### src/rtl/noc_flit_pkg.sv
// Shared flit-format definitions for the NoC assembler/depacketizer pair.
// Flag bit offsets (from the flit MSB), VC field helpers, flit kind decode.
package noc_flit_pkg;

    // Flag bit index within a W-bit flit is W - <offset>.
    localparam int FLAG_VALID_OFS = 1;
    localparam int FLAG_HEAD_OFS  = 2;
    localparam int FLAG_TAIL_OFS  = 3;

    typedef enum logic [1:0] {
        FK_HEAD,
        FK_TAIL,
        FK_BAD
    } flit_kind_e;

    // VC field sits directly below the three flag bits.
    function automatic int vc_msb(input int w);
        return w - FLAG_TAIL_OFS - 1;
    endfunction

    function automatic int vc_lsb(input int w, input int vcw);
        return w - FLAG_TAIL_OFS - vcw;
    endfunction

    // Head-only and tail-only are the legal kinds; both or neither is BAD.
    function automatic flit_kind_e flit_kind(input logic head,
                                             input logic tail);
        unique case ({head, tail})
            2'b10:   return FK_HEAD;
            2'b01:   return FK_TAIL;
            default: return FK_BAD;
        endcase
    endfunction

endpackage

### src/rtl/flit_assembler_2.sv
// Assembles a head/tail flit pair into one registered 2-flit packet word,
// dropping malformed sequences and backpressuring the router.
//
// Ports:
//   clk, rst_n  clock, synchronous active-low reset
//   flit_in     flit from router {valid, head, tail, vc, dest, data}
//   ready_out   flit accepted when high and flit_in valid is set
//   pkt_out     {head_flit, tail_flit}, zero when no packet is held
//   ready_in    downstream accept
//   err_count   saturating malformed-event count
//
// Build option: define FLIT_ASSEMBLER_ERR_CNT_EN to implement the error
// counter; without it err_count is tied to zero (drop behaviour unchanged).
module flit_assembler_2
    import noc_flit_pkg::*;
#(
    parameter int WIDTH_PKT        = 36,
    parameter int VC_ADDRESS_WIDTH = 1,
    parameter int ADDRESS_WIDTH    = 4,
    parameter int ERR_CNT_WIDTH    = 8
) (
    input  logic                     clk,
    input  logic                     rst_n,
    input  logic [WIDTH_PKT/2-1:0]   flit_in,
    output logic                     ready_out,
    output logic [WIDTH_PKT-1:0]     pkt_out,
    input  logic                     ready_in,
    output logic [ERR_CNT_WIDTH-1:0] err_count
);

    localparam int W      = WIDTH_PKT / 2;
    localparam int V_BIT  = W - FLAG_VALID_OFS;
    localparam int H_BIT  = W - FLAG_HEAD_OFS;
    localparam int T_BIT  = W - FLAG_TAIL_OFS;
    localparam int VC_HI  = vc_msb(W);
    localparam int VC_LO  = vc_lsb(W, VC_ADDRESS_WIDTH);
    localparam int DATA_W = VC_LO - ADDRESS_WIDTH;

    // Flags, VC and dest must leave room for at least one data bit.
    if (DATA_W < 1) begin : g_layout_too_narrow
    end

    logic [W-1:0]         hreg_q, hreg_d;
    logic                 h_v_q, h_v_d;
    logic [WIDTH_PKT-1:0] oreg_q, oreg_d;
    logic                 o_v_q, o_v_d;
    logic                 accept;
    logic                 vc_match;
    logic                 err_inc;
    flit_kind_e           kind;

    // Only a full head register facing a stalled output blocks the router.
    assign ready_out = !(h_v_q && o_v_q && !ready_in);
    assign accept    = ready_out && flit_in[V_BIT];
    assign kind      = flit_kind(flit_in[H_BIT], flit_in[T_BIT]);
    assign vc_match  = (hreg_q[VC_HI:VC_LO] == flit_in[VC_HI:VC_LO]);
    assign pkt_out   = o_v_q ? oreg_q : '0;

    always_comb begin
        hreg_d  = hreg_q;
        h_v_d   = h_v_q;
        oreg_d  = oreg_q;
        o_v_d   = o_v_q;
        err_inc = 1'b0;

        if (o_v_q && ready_in) begin
            o_v_d = 1'b0;
        end

        // A tail load can only coincide with o_v_q when ready_in drains
        // it, since ready_out is low otherwise.
        if (accept) begin
            unique case (kind)
                FK_HEAD: begin
                    hreg_d  = flit_in;
                    h_v_d   = 1'b1;
                    err_inc = h_v_q;
                end
                FK_TAIL: begin
                    if (!h_v_q) begin
                        err_inc = 1'b1;
                    end else if (vc_match) begin
                        oreg_d = {hreg_q, flit_in};
                        o_v_d  = 1'b1;
                        h_v_d  = 1'b0;
                    end else begin
                        h_v_d   = 1'b0;
                        err_inc = 1'b1;
                    end
                end
                default: begin
                    err_inc = 1'b1;
                end
            endcase
        end
    end

    always_ff @(posedge clk) begin
        if (!rst_n) begin
            hreg_q <= '0;
            h_v_q  <= 1'b0;
            oreg_q <= '0;
            o_v_q  <= 1'b0;
        end else begin
            hreg_q <= hreg_d;
            h_v_q  <= h_v_d;
            oreg_q <= oreg_d;
            o_v_q  <= o_v_d;
        end
    end

`ifdef FLIT_ASSEMBLER_ERR_CNT_EN
    logic [ERR_CNT_WIDTH-1:0] err_q, err_d;

    always_comb begin
        err_d = err_q;
        if (err_inc && !(&err_q)) begin
            err_d = err_q + 1'b1;
        end
    end

    always_ff @(posedge clk) begin
        if (!rst_n) begin
            err_q <= '0;
        end else begin
            err_q <= err_d;
        end
    end

    assign err_count = err_q;
`else
    logic unused_err_inc;
    assign unused_err_inc = err_inc;
    assign err_count      = '0;
`endif

endmodule

### config.mk
export PLATFORM = asap7
export DESIGN_NAME = flit_assembler_2
export DESIGN_NICKNAME = d
export VERILOG_FILES = /design/src/rtl/noc_flit_pkg.sv /design/src/rtl/flit_assembler_2.sv
export SDC_FILE = /design/constraint.sdc
export NUM_CORES = 1
export LEC_CHECK = 0
export BUFFER_PORTS_ARGS = -buffer_cell BUFx3_ASAP7_75t_R
export CAP_MARGIN = 10
export CORE_ASPECT_RATIO = 0.6
export CORE_UTILIZATION = 30
export CORNER = WC
export CTS_CLUSTER_SIZE = 30
export DETAILED_ROUTE_END_ITERATION = 10
export MAX_ROUTING_LAYER = M5
export PLACE_DENSITY = 0.59
export REMOVE_ABC_BUFFERS = 1
export SLEW_MARGIN = 40
export SYNTH_ARGS = -nofsm -noshare
export SYNTH_HDL_FRONTEND = slang
export SYNTH_SLANG_ARGS = --single-unit
### constraint.sdc
# times in ps, capacitances in fF
create_clock -name clk -period 1060 [get_ports clk]
set_input_delay 106 -clock clk [delete_from_list [all_inputs] [get_ports clk]]
set_output_delay 106 -clock clk [all_outputs]
set_load 0.5 [all_outputs]
==> reports/qor.csv, run 1 <==
stage,metric,value,unit
worst_setup_path,path_class,reg -> reg,
place,gp_congestion,0.565,
power,power_density,1960,mW/mm2
drt,drtIter0Drc,31,
floorplan,placementRows,32,
worst_setup_path,cp-start-kind,flip-flop,
synth,yosys_most_used_dff,DFFHQNx1,
worst_setup_path,path_max_fanout,36,
sta,rsz0062_at_grt,false,
worst_setup_path,crit_required,1125,ps
sta,timing.setup.tns,0,ps
worst_setup_path,critPathCaptureType,flip-flop,
final_layout,finalNetCount,332,
synth,yosys.cell_types.count,21,
clocking,clock_path_buffers,2,
floorplan,die_h,10.8,um
global_routing,grt_overflow,0,
power,ir_worst_vdd,630,uV
synth,yosys.area.top_type,DFFHQNx1,
floorplan,dieArea,180,um2
drt,vias,2410,
drt,vias_per_cell,6.41,
drt,drc,0,
global_routing,grt_max_degree,37,
worst_hold_path,hold_path_class,in -> reg,
clocking,cts_resized,0,
global_routing,grt_pass1_wl,1160,um
synth,ys_seq_elements,56,
synth,yosysSeqAreaShare,42.3,%
outcome,status,"complete, no violations",
sta,post-route-min-period,509,ps
sta,report.final.slew_viol_count,0,
sta,finClkSkew,5.55,ps
clocking,insertion_delay,85,ps
sta,setup_viol_count_final,0,
drt,drt-wirelength-per-cell,1.95,um
clocking,clk_pin_slew,44,ps
worst_setup_path,rrSetupSlack,551,ps
final_layout,fillers,583,
floorplan,initial_core_util,30.7,%
drt,wl,734,um
sta,tightest_slew,167,ps
synth,synth_area,38.6,um2
place,io_buffer_count,57,
clocking,numCtsBuffers,5,
sta,hold_ws,55.4,ps
clocking,hold_buffers,0,
synth,ys_warn_count,1,
global_routing,grt_pass1_vias,2265,
synth,async_reset_ff_share,0,%
synth,syn_inst,288,
sta,hold_viol_final,0,
sta,timing.final.crit_share,48.0,%
place,dpl_cell_area,42.3,um2
clocking,clockRootBuffer,BUFx4,
floorplan,num_io_pins,66,
drt,first_pass_iters,2,
sta,relSlewSlack,47.9,%
floorplan,die_w,16.7,um
synth,yosysMostFrequentCell,DFFHQNx1,
flow_run,cap_viol_max_count,0,
clocking,clock-sinks,56,
clocking,post-cts-setup-buffer-count,0,
worst_setup_path,cp.arrival,574,ps
final_layout,final_layout_size_suffix_gt1_share,37.8,%
floorplan,core-area,126,um2
synth,yosys-top-cells-area,"DFFHQNx1 (42%), OA211x2 (9.1%), NOR2x1 (8.6%)",
drt,ant_nets,0,
synth,synthTopCellsByCount,"DFFHQNx1 (56), BUFx2 (44), NOR2x1 (38)",
power,p_leak,607,nW
place,hpwlAfterDp,523,um
synth,yosysTopAreaCellShare,42.3,%
clocking,h-tree-depth,2,
sta,max_freq,1970,MHz
global_routing,grt_usage,6.58,%
clocking,cts_tree,done,
synth,avgSynthCellArea,0.134,um2
final_layout,stdcell_area,43.2,um2
final_layout,area_delta_synth_final,11.8,%
final_layout,diodes,0,
-- critical path: stages (launching register included) --
cell	delay, ps
DFFHQNx3	158
NOR3x2	33
INVx3	15
AND4x1	26
BUFx3	68
NAND2x2	61
BUFx6f	47
BUFx6f	36
OA211x2	40
-- area by class of cell --
cell class	count	area, um2	share of cell area (%)
Sequential cell	56	16.4	37.9
Multi-Input combinational cell	149	15.9	36.9
Timing Repair Buffer	70	6.87	15.9
Tap cell	64	1.87	4.32
Inverter	21	0.962	2.23
Clock buffer	7	0.787	1.82
Tie cell	8	0.350	0.810
Clock inverter	1	0.0729	0.169
-- per-layer routing --
layer	global-route usage, %	vias to the layer above	routed length, um	share of wire [%]
M1	-	958	-	-
M2	13.0	1280	345	47
M3	7.96	136	293	40
M4	2.37	36	64	8.7
M5	1.48	0	31	4.2
M6	-	0	0	0
M7	-	-	0	0
-- state kept, by name (all words and copies together), names as in the netlist --
name    flops
h_v_q       1
hreg_q     18
o_v_q       1
oreg_q     36
-- path summary, 6_finish.rpt --
check	start	to	depth (start not counted)
setup / recovery	o_v_q	oreg_q[10]	8
hold / removal	ready_in	o_v_q	3
setup reg to reg	o_v_q	oreg_q[10]	8
hold reg to reg	hreg_q[16]	hreg_q[16]	1
-- layout by cell type, fill, tap and decap left out, drive strengths merged --
cell type,n
AOI21,7
DFFHQN,56
NAND2,16
AND4,1
NOR2,38
INV,22
OR4,1
AND3,19
TIELO,8
AO21,15
OA211,30
XNOR2,1
OA21,3
NOR3,1
AOI211,16
BUF,77
OR2,1
-- stage by stage --
stage	utilization [%]	power [W]	setup WS, ps	std cells
after CTS	34.3	0.0000850	545	376
after floorplan	-	0.0000575	237	234
after global routing	34.3	0.0000866	530	376
after detailed placement	33.6	0.0000608	553	368
final	34.3	0.0000845	551	376
after global placement	32.3	0.0000602	409	358
-- where the power goes --
part	switching [W]	total, W	internal [W]
sequential	0.000000824	0.0000513	0.0000503
clock	0.0000150	0.0000258	0.0000108
combinational	0.00000354	0.00000740	0.00000342
total	0.0000193	0.0000845	0.0000646
-- kinds of logic after synthesis --
kind of cell              Yosys count  share of synthesized area (%)
buffers and inverters              82                           16.4
and+or+nand+nor                    77                           18.2
AOI/OAI and AO/OA                  71                           22.6
DFF                                56                           42.3
xor gates and xnor gates            1                          0.415
other                               1                          0.113
(Power assumes the default switching activity.)
==> run 2: changes to the inputs <==
--- a/config.mk
+++ b/config.mk
@@ -5,6 +5,7 @@
 export SDC_FILE = /design/constraint.sdc
 export NUM_CORES = 1
 export LEC_CHECK = 0
+export ABC_AREA = 1
 export BUFFER_PORTS_ARGS = -buffer_cell BUFx3_ASAP7_75t_R
 export CAP_MARGIN = 10
 export CORE_ASPECT_RATIO = 0.6
@@ -13,7 +14,7 @@
 export CTS_CLUSTER_SIZE = 30
 export DETAILED_ROUTE_END_ITERATION = 10
 export MAX_ROUTING_LAYER = M5
-export PLACE_DENSITY = 0.59
+export PLACE_DENSITY = 0.6
 export REMOVE_ABC_BUFFERS = 1
 export SLEW_MARGIN = 40
 export SYNTH_ARGS = -nofsm -noshare
==> constraint.sdc (replaced) <==
# times in ps, capacitances in fF
create_clock -name clk -period 460 [get_ports clk]
set_input_delay 46 -clock clk [delete_from_list [all_inputs] [get_ports clk]]
set_output_delay 46 -clock clk [all_outputs]
set_load 0.5 [all_outputs]
==> reports/qor.csv, run 2 <==
stage,metric,value,unit
place,hpwlAfterDp,612,um
drt,first_pass_iters,3,
global_routing,grt_max_degree,37,
worst_setup_path,max_stage_delay,105,ps
synth,synthTopCellsByCount,"DFFHQNx1 (56), INVx1 (56), OAI21x1 (49)",
clocking,numCtsBuffers,5,
sta,setup_viol_count_final,0,
sta,timing.final.crit_share,94.1,%
floorplan,die_h,11.6,um
worst_setup_path,path_max_fanout,36,
synth,synth_area,46.1,um2
drt,vias,2827,
synth,ys_warn_count,1,
clocking,post-cts-setup-buffer-count,0,
floorplan,core-area,151,um2
place,gp_congestion,0.538,
final_layout,final_cell_mix,"BUFx3 (58), INVx1 (55), DFFHQNx1 (55)",
final_layout,largest_register_ffs,36,
clocking,clk_pin_slew,46,ps
synth,yosysSeqAreaShare,35.4,%
power,power,0.000207,W
worst_setup_path,cp-start-kind,flip-flop,
final_layout,final_common_cell,BUFx3,
floorplan,num_io_pins,66,
drt,drtIter0Drc,34,
final_layout,area_delta_synth_final,17.7,%
final_layout,reg.largest.list,"oreg_q x36, hreg_q x18",
worst_setup_path,slowest_stage,DFFHQNx3,
sta,hold_ws,5.95,ps
power,ir_worst_vdd,1310,uV
worst_setup_path,path_class,reg -> out,
drt,drc,0,
worst_hold_path,hold_path_class,in -> reg,
clocking,clockRootBuffer,BUFx4,
global_routing,grt_overflow,0,
place,io_buffer_count,57,
sta,fin_ws,27.0,ps
sta,rsz0062_at_grt,false,
final_layout,finalNetCount,436,
clocking,clock_path_buffers,2,
clocking,insertion_delay,86,ps
global_routing,grt_pass1_vias,2930,
sta,max_freq,2310,MHz
synth,yosys_most_used_dff,DFFHQNx1,
place,place_ws,48.3,ps
drt,ant_nets,0,
worst_setup_path,crit_required,414,ps
sta,relSlewSlack,46.3,%
synth,async_reset_ff_share,0,%
drt,vias_per_cell,5.82,
global_routing,grt_usage,6.62,%
synth,syn_inst,349,
power,p_leak,683,nW
synth,yosys.area.top_type,DFFHQNx1,
sta,post-route-min-period,433,ps
global_routing,grt_pass1_wl,1380,um
synth,yosys-top-cells-area,"DFFHQNx1 (35%), OAI21x1 (12%), NAND3x1 (11%)",
floorplan,die_w,18.0,um
synth,yosys.cell_types.count,20,
sta,finClkSkew,5.49,ps
outcome,status,"complete, no violations",
final_layout,diodes,0,
drt,drt-wirelength-per-cell,1.72,um
worst_setup_path,critPathCaptureType,output port,
final_layout,largest-register,oreg_q,
sta,hold_viol_final,0,
clocking,cts_resized,0,
floorplan,initial_core_util,30.6,%
power,power_density,3810,mW/mm2
final_layout,final_layout_size_suffix_gt1_share,31.0,%
sta,report.final.slew_viol_count,0,
clocking,clock-sinks,56,
synth,avgSynthCellArea,0.132,um2
clocking,cts_tree,done,
flow_run,cap_viol_max_count,0,
synth,ys_seq_elements,56,
clocking,hold_buffers,16,
floorplan,dieArea,209,um2
drt,wl,838,um
worst_setup_path,crit_path_cell_trace,BUFx4 > NOR2x1 > BUFx3,
sta,tightest_slew,172,ps
clocking,h-tree-depth,2,
floorplan,placementRows,35,
synth,yosysTopAreaCellShare,35.4,%
worst_setup_path,cp.arrival,387,ps
## run 2: cell types whose count changed after synthesis, sizes merged, moves of 3 or more
cell,previous run,this run
AND2,0,15
AND3,19,2
AO21,15,0
AOI21,7,40
AOI211,16,0
BUF,61,34
INV,21,57
NAND2,16,5
NAND3,0,33
NOR2,38,55
OA21,3,0
OA211,30,0
OAI21,0,49
## run 2: path summary, 6_finish.rpt
path,slack [ps],to,start,cells after the start
worst max-delay path,27,pkt_out[18],o_v_q,3
worst min-delay path,6,h_v_q,flit_in[15],4
worst max register to register,42,oreg_q[12],h_v_q,7
worst min register to register,78,hreg_q[16],hreg_q[16],1
## run 2: report_power, final
group / switching, W / total [W] / internal, W / leakage [nW]
clock network: 0.0000362 / 0.0000586 / 0.0000224 / 13.1
registers: 0.00000139 / 0.000117 / 0.000115 / 144
logic: 0.0000179 / 0.0000312 / 0.0000127 / 526
total: 0.0000555 / 0.000207 / 0.000151 / 683
## run 2: kinds of logic after synthesis
group | count (synthesis) | synth area share [%]
simple gates | 110 | 29.4
buf+inv | 91 | 12.0
compound gates | 89 | 22.5
flops | 56 | 35.4
xor+xnor | 2 | 0.695
other cells | 1 | 0.0948
## run 2: per-layer routing
layer,wire length [um],GRT usage [%],up-vias
M5,33,1.28,0
M7,0,-,-
M1,-,-,1202
M6,0,-,0
M3,366,9.47,107
M2,390,12.4,1482
M4,48,1.74,36
## run 2: worst max-delay path, delay by kind of cell, from the launching register on
kind | cells | cell delay [ps]
buf+inv | 2 | 141
simple gates | 1 | 46
flops | 1 | 105
## run 2: layout make-up
class	count	area [um2]
sequential	56	16.4
tap	70	2.04
clock inverter	1	0.0729
timing repair buffer	86	7.90
inverter	57	2.58
multi-input combinational	201	24.2
tie	8	0.350
fill	740	96.8
clock buffer	7	0.744
## run 2: metrics by stage
step           area (um2)  cells  TNS (ps)  utilization [%]
3_3_place_gp         51.5    458         0             34.1
3_5_place_dp         52.3    462         0             34.6
5_1_grt              54.3    486         0             35.9
4_1_cts              54.3    486         0             35.9
2_1_floorplan        43.5    322    -29492                -
6_report             54.3    486         0             35.9
==> run 3: changes to the inputs <==
--- a/config.mk
+++ b/config.mk
@@ -15,6 +15,7 @@
 export DETAILED_ROUTE_END_ITERATION = 10
 export MAX_ROUTING_LAYER = M5
 export PLACE_DENSITY = 0.6
+export RECOVER_POWER = 25
 export REMOVE_ABC_BUFFERS = 1
 export SLEW_MARGIN = 40
 export SYNTH_ARGS = -nofsm -noshare
==> reports/qor.csv, run 3 (synthesis gave the netlist of run 2 again) <==
stage,metric,value,unit
worst_setup_path,critPathCaptureType,flip-flop,
worst_hold_path,hold_path_class,in -> reg,
global_routing,grt_pass1_wl,1380,um
global_routing,grt_overflow,0,
worst_setup_path,max_stage_delay,97,ps
clocking,h-tree-depth,2,
sta,finClkSkew,5.75,ps
worst_setup_path,r2r-end,oreg_q[32],
worst_setup_path,path_class,reg -> reg,
floorplan,core-area,151,um2
sta,hold_viol_final,0,
floorplan,die_h,11.6,um
power,power_density,3820,mW/mm2
clocking,clock_path_buffers,2,
drt,vias,2833,
sta,timing.final.crit_share,94.5,%
worst_setup_path,crit_path_cell_trace,INVx1 > NAND3x1 > NOR2x1 > BUFx3 > NAND3x1 > AOI21x1,
clocking,clock-sinks,56,
final_layout,reg.largest.list,"oreg_q x36, hreg_q x18",
drt,wl,843,um
worst_setup_path,cp_common_cell,NAND3x1,
place,io_buffer_count,57,
drt,wl_m2,398,um
final_layout,final_cell_mix,"BUFx3 (61), INVx1 (55), DFFHQNx1 (55)",
drt,vias_per_cell,5.83,
worst_setup_path,worstReg2RegStart,h_v_q,
place,hpwlAfterDp,612,um
floorplan,initial_core_util,30.6,%
drt,m4_length,46,um
clocking,hold_buffers,16,
sta,tightest_slew,223,ps
drt,drt-wirelength-per-cell,1.73,um
clocking,numCtsBuffers,5,
sta,report.final.slew_viol_count,0,
clocking,clockRootBuffer,BUFx4,
final_layout,finalNetCount,436,
floorplan,dieArea,209,um2
clocking,post-cts-setup-buffer-count,0,
worst_setup_path,cp-start-kind,flip-flop,
drt,dr_wl_m3,365,um
outcome,status,"complete, no violations",
sta,relSlewSlack,30.4,%
power,power,0.000206,W
drt,drc,0,
worst_setup_path,reg2regPathDepth,6,
global_routing,grt_usage,6.62,%
final_layout,fillers,746,
final_layout,final_layout_size_suffix_gt1_share,30.3,%
worst_setup_path,rrSetupSlack,25,ps
worst_hold_path,hp-start,flit_in[15],
final_layout,diodes,0,
global_routing,grt_max_degree,37,
floorplan,placementRows,35,
final_layout,largest-register,oreg_q,
worst_setup_path,slowest_stage,NOR2x1,
worst_hold_path,holdPathStages,4,
global_routing,grt_pass1_vias,2930,
clocking,insertion_delay,86,ps
place,gp_congestion,0.538,
sta,setup_viol_count_final,0,
sta,max_freq,2300,MHz
floorplan,num_io_pins,66,
power,p_leak,674,nW
flow_run,cap_viol_max_count,0,
worst_setup_path,crit_required,530,ps
final_layout,area_delta_synth_final,17.0,%
drt,drtIter0Drc,34,
clocking,cts_tree,done,
sta,post-route-min-period,435,ps
drt,first_pass_iters,3,
place,place_ws,48.3,ps
sta,rsz0062_at_grt,false,
drt,ant_nets,0,
worst_setup_path,path_max_fanout,12,
worst_setup_path,cp.arrival,504,ps
power,ir_worst_vdd,1310,uV
floorplan,die_w,18.0,um
final_layout,final_common_cell,BUFx3,
clocking,clk_pin_slew,46,ps
worst_hold_path,hold_path_end,h_v_q,
sta,fin_ws,25.4,ps
final_layout,largest_register_ffs,36,
drt,highest_layer,M5,
clocking,cts_resized,0,
==> run 3: cell types whose count changed in the layout (fill, tap and decap cells not counted) <==
cell / previous run / this run
BUFx3: 58 / 61
BUFx5: 2 / 0
NOR2x1: 42 / 44
NOR2x2: 13 / 11
BUFx6f: 4 / 3
INVx3: 1 / 2
INVx4: 2 / 1
NAND2x1: 4 / 5
NAND2x2: 1 / 0
==> run 3: power by group <==
part	internal [W]	switching [W]	leakage, nW
Combinational	0.0000126	0.0000177	517
Clock	0.0000224	0.0000364	13.1
Sequential	0.000115	0.00000139	144
==> run 3: worst max-delay path by stage <==
stage	from	to	slack, ps	depth (start not counted)
after global placement	h_v_q	oreg_q[14]	58	5
after floorplan	o_v_q	hreg_q[14]	-578	5
after global routing	h_v_q	oreg_q[24]	4	6
after detailed placement	h_v_q	oreg_q[12]	48	7
final	h_v_q	oreg_q[32]	25	6
after CTS	o_v_q	pkt_out[18]	22	3
==> run 3: metrics by stage <==
step                cell area [um2]  hold WS [ps]  std cells  utilization, %  setup TNS [ps]
finish                         54.0          5.77        486            35.7               0
global route                   54.0          6.20        486            35.7               0
CTS                            54.3          4.92        486            35.9               0
detailed placement             52.3          78.6        462            34.6               0
global placement               51.5          78.5        458            34.1               0
floorplan                      43.5          46.9        322               -          -29492
==> run 3: layout make-up <==
class | count | area [um2] | share of cell area [%]
clock inverter | 1 | 0.0729 | 0.135
clock buffer | 7 | 0.744 | 1.38
inverter | 57 | 2.57 | 4.75
tie | 8 | 0.350 | 0.648
timing repair buffer | 86 | 7.79 | 14.4
multi-input combinational | 201 | 24.1 | 44.6
sequential | 56 | 16.4 | 30.3
tap | 70 | 2.04 | 3.78
==> run 3: metal layers <==
layer	vias up	global-route usage [%]
M7	-	-
M6	0	-
M4	36	1.74
M2	1497	12.4
M3	98	9.47
M5	0	1.28
M1	1202	-
==> run 3: worst max-delay path: cells and delay by family (launching register included) <==
kind / cells / cell delay [ps]
compound gates: 1 / 23
flops: 1 / 92
simple gates: 3 / 157
buf+inv: 2 / 144
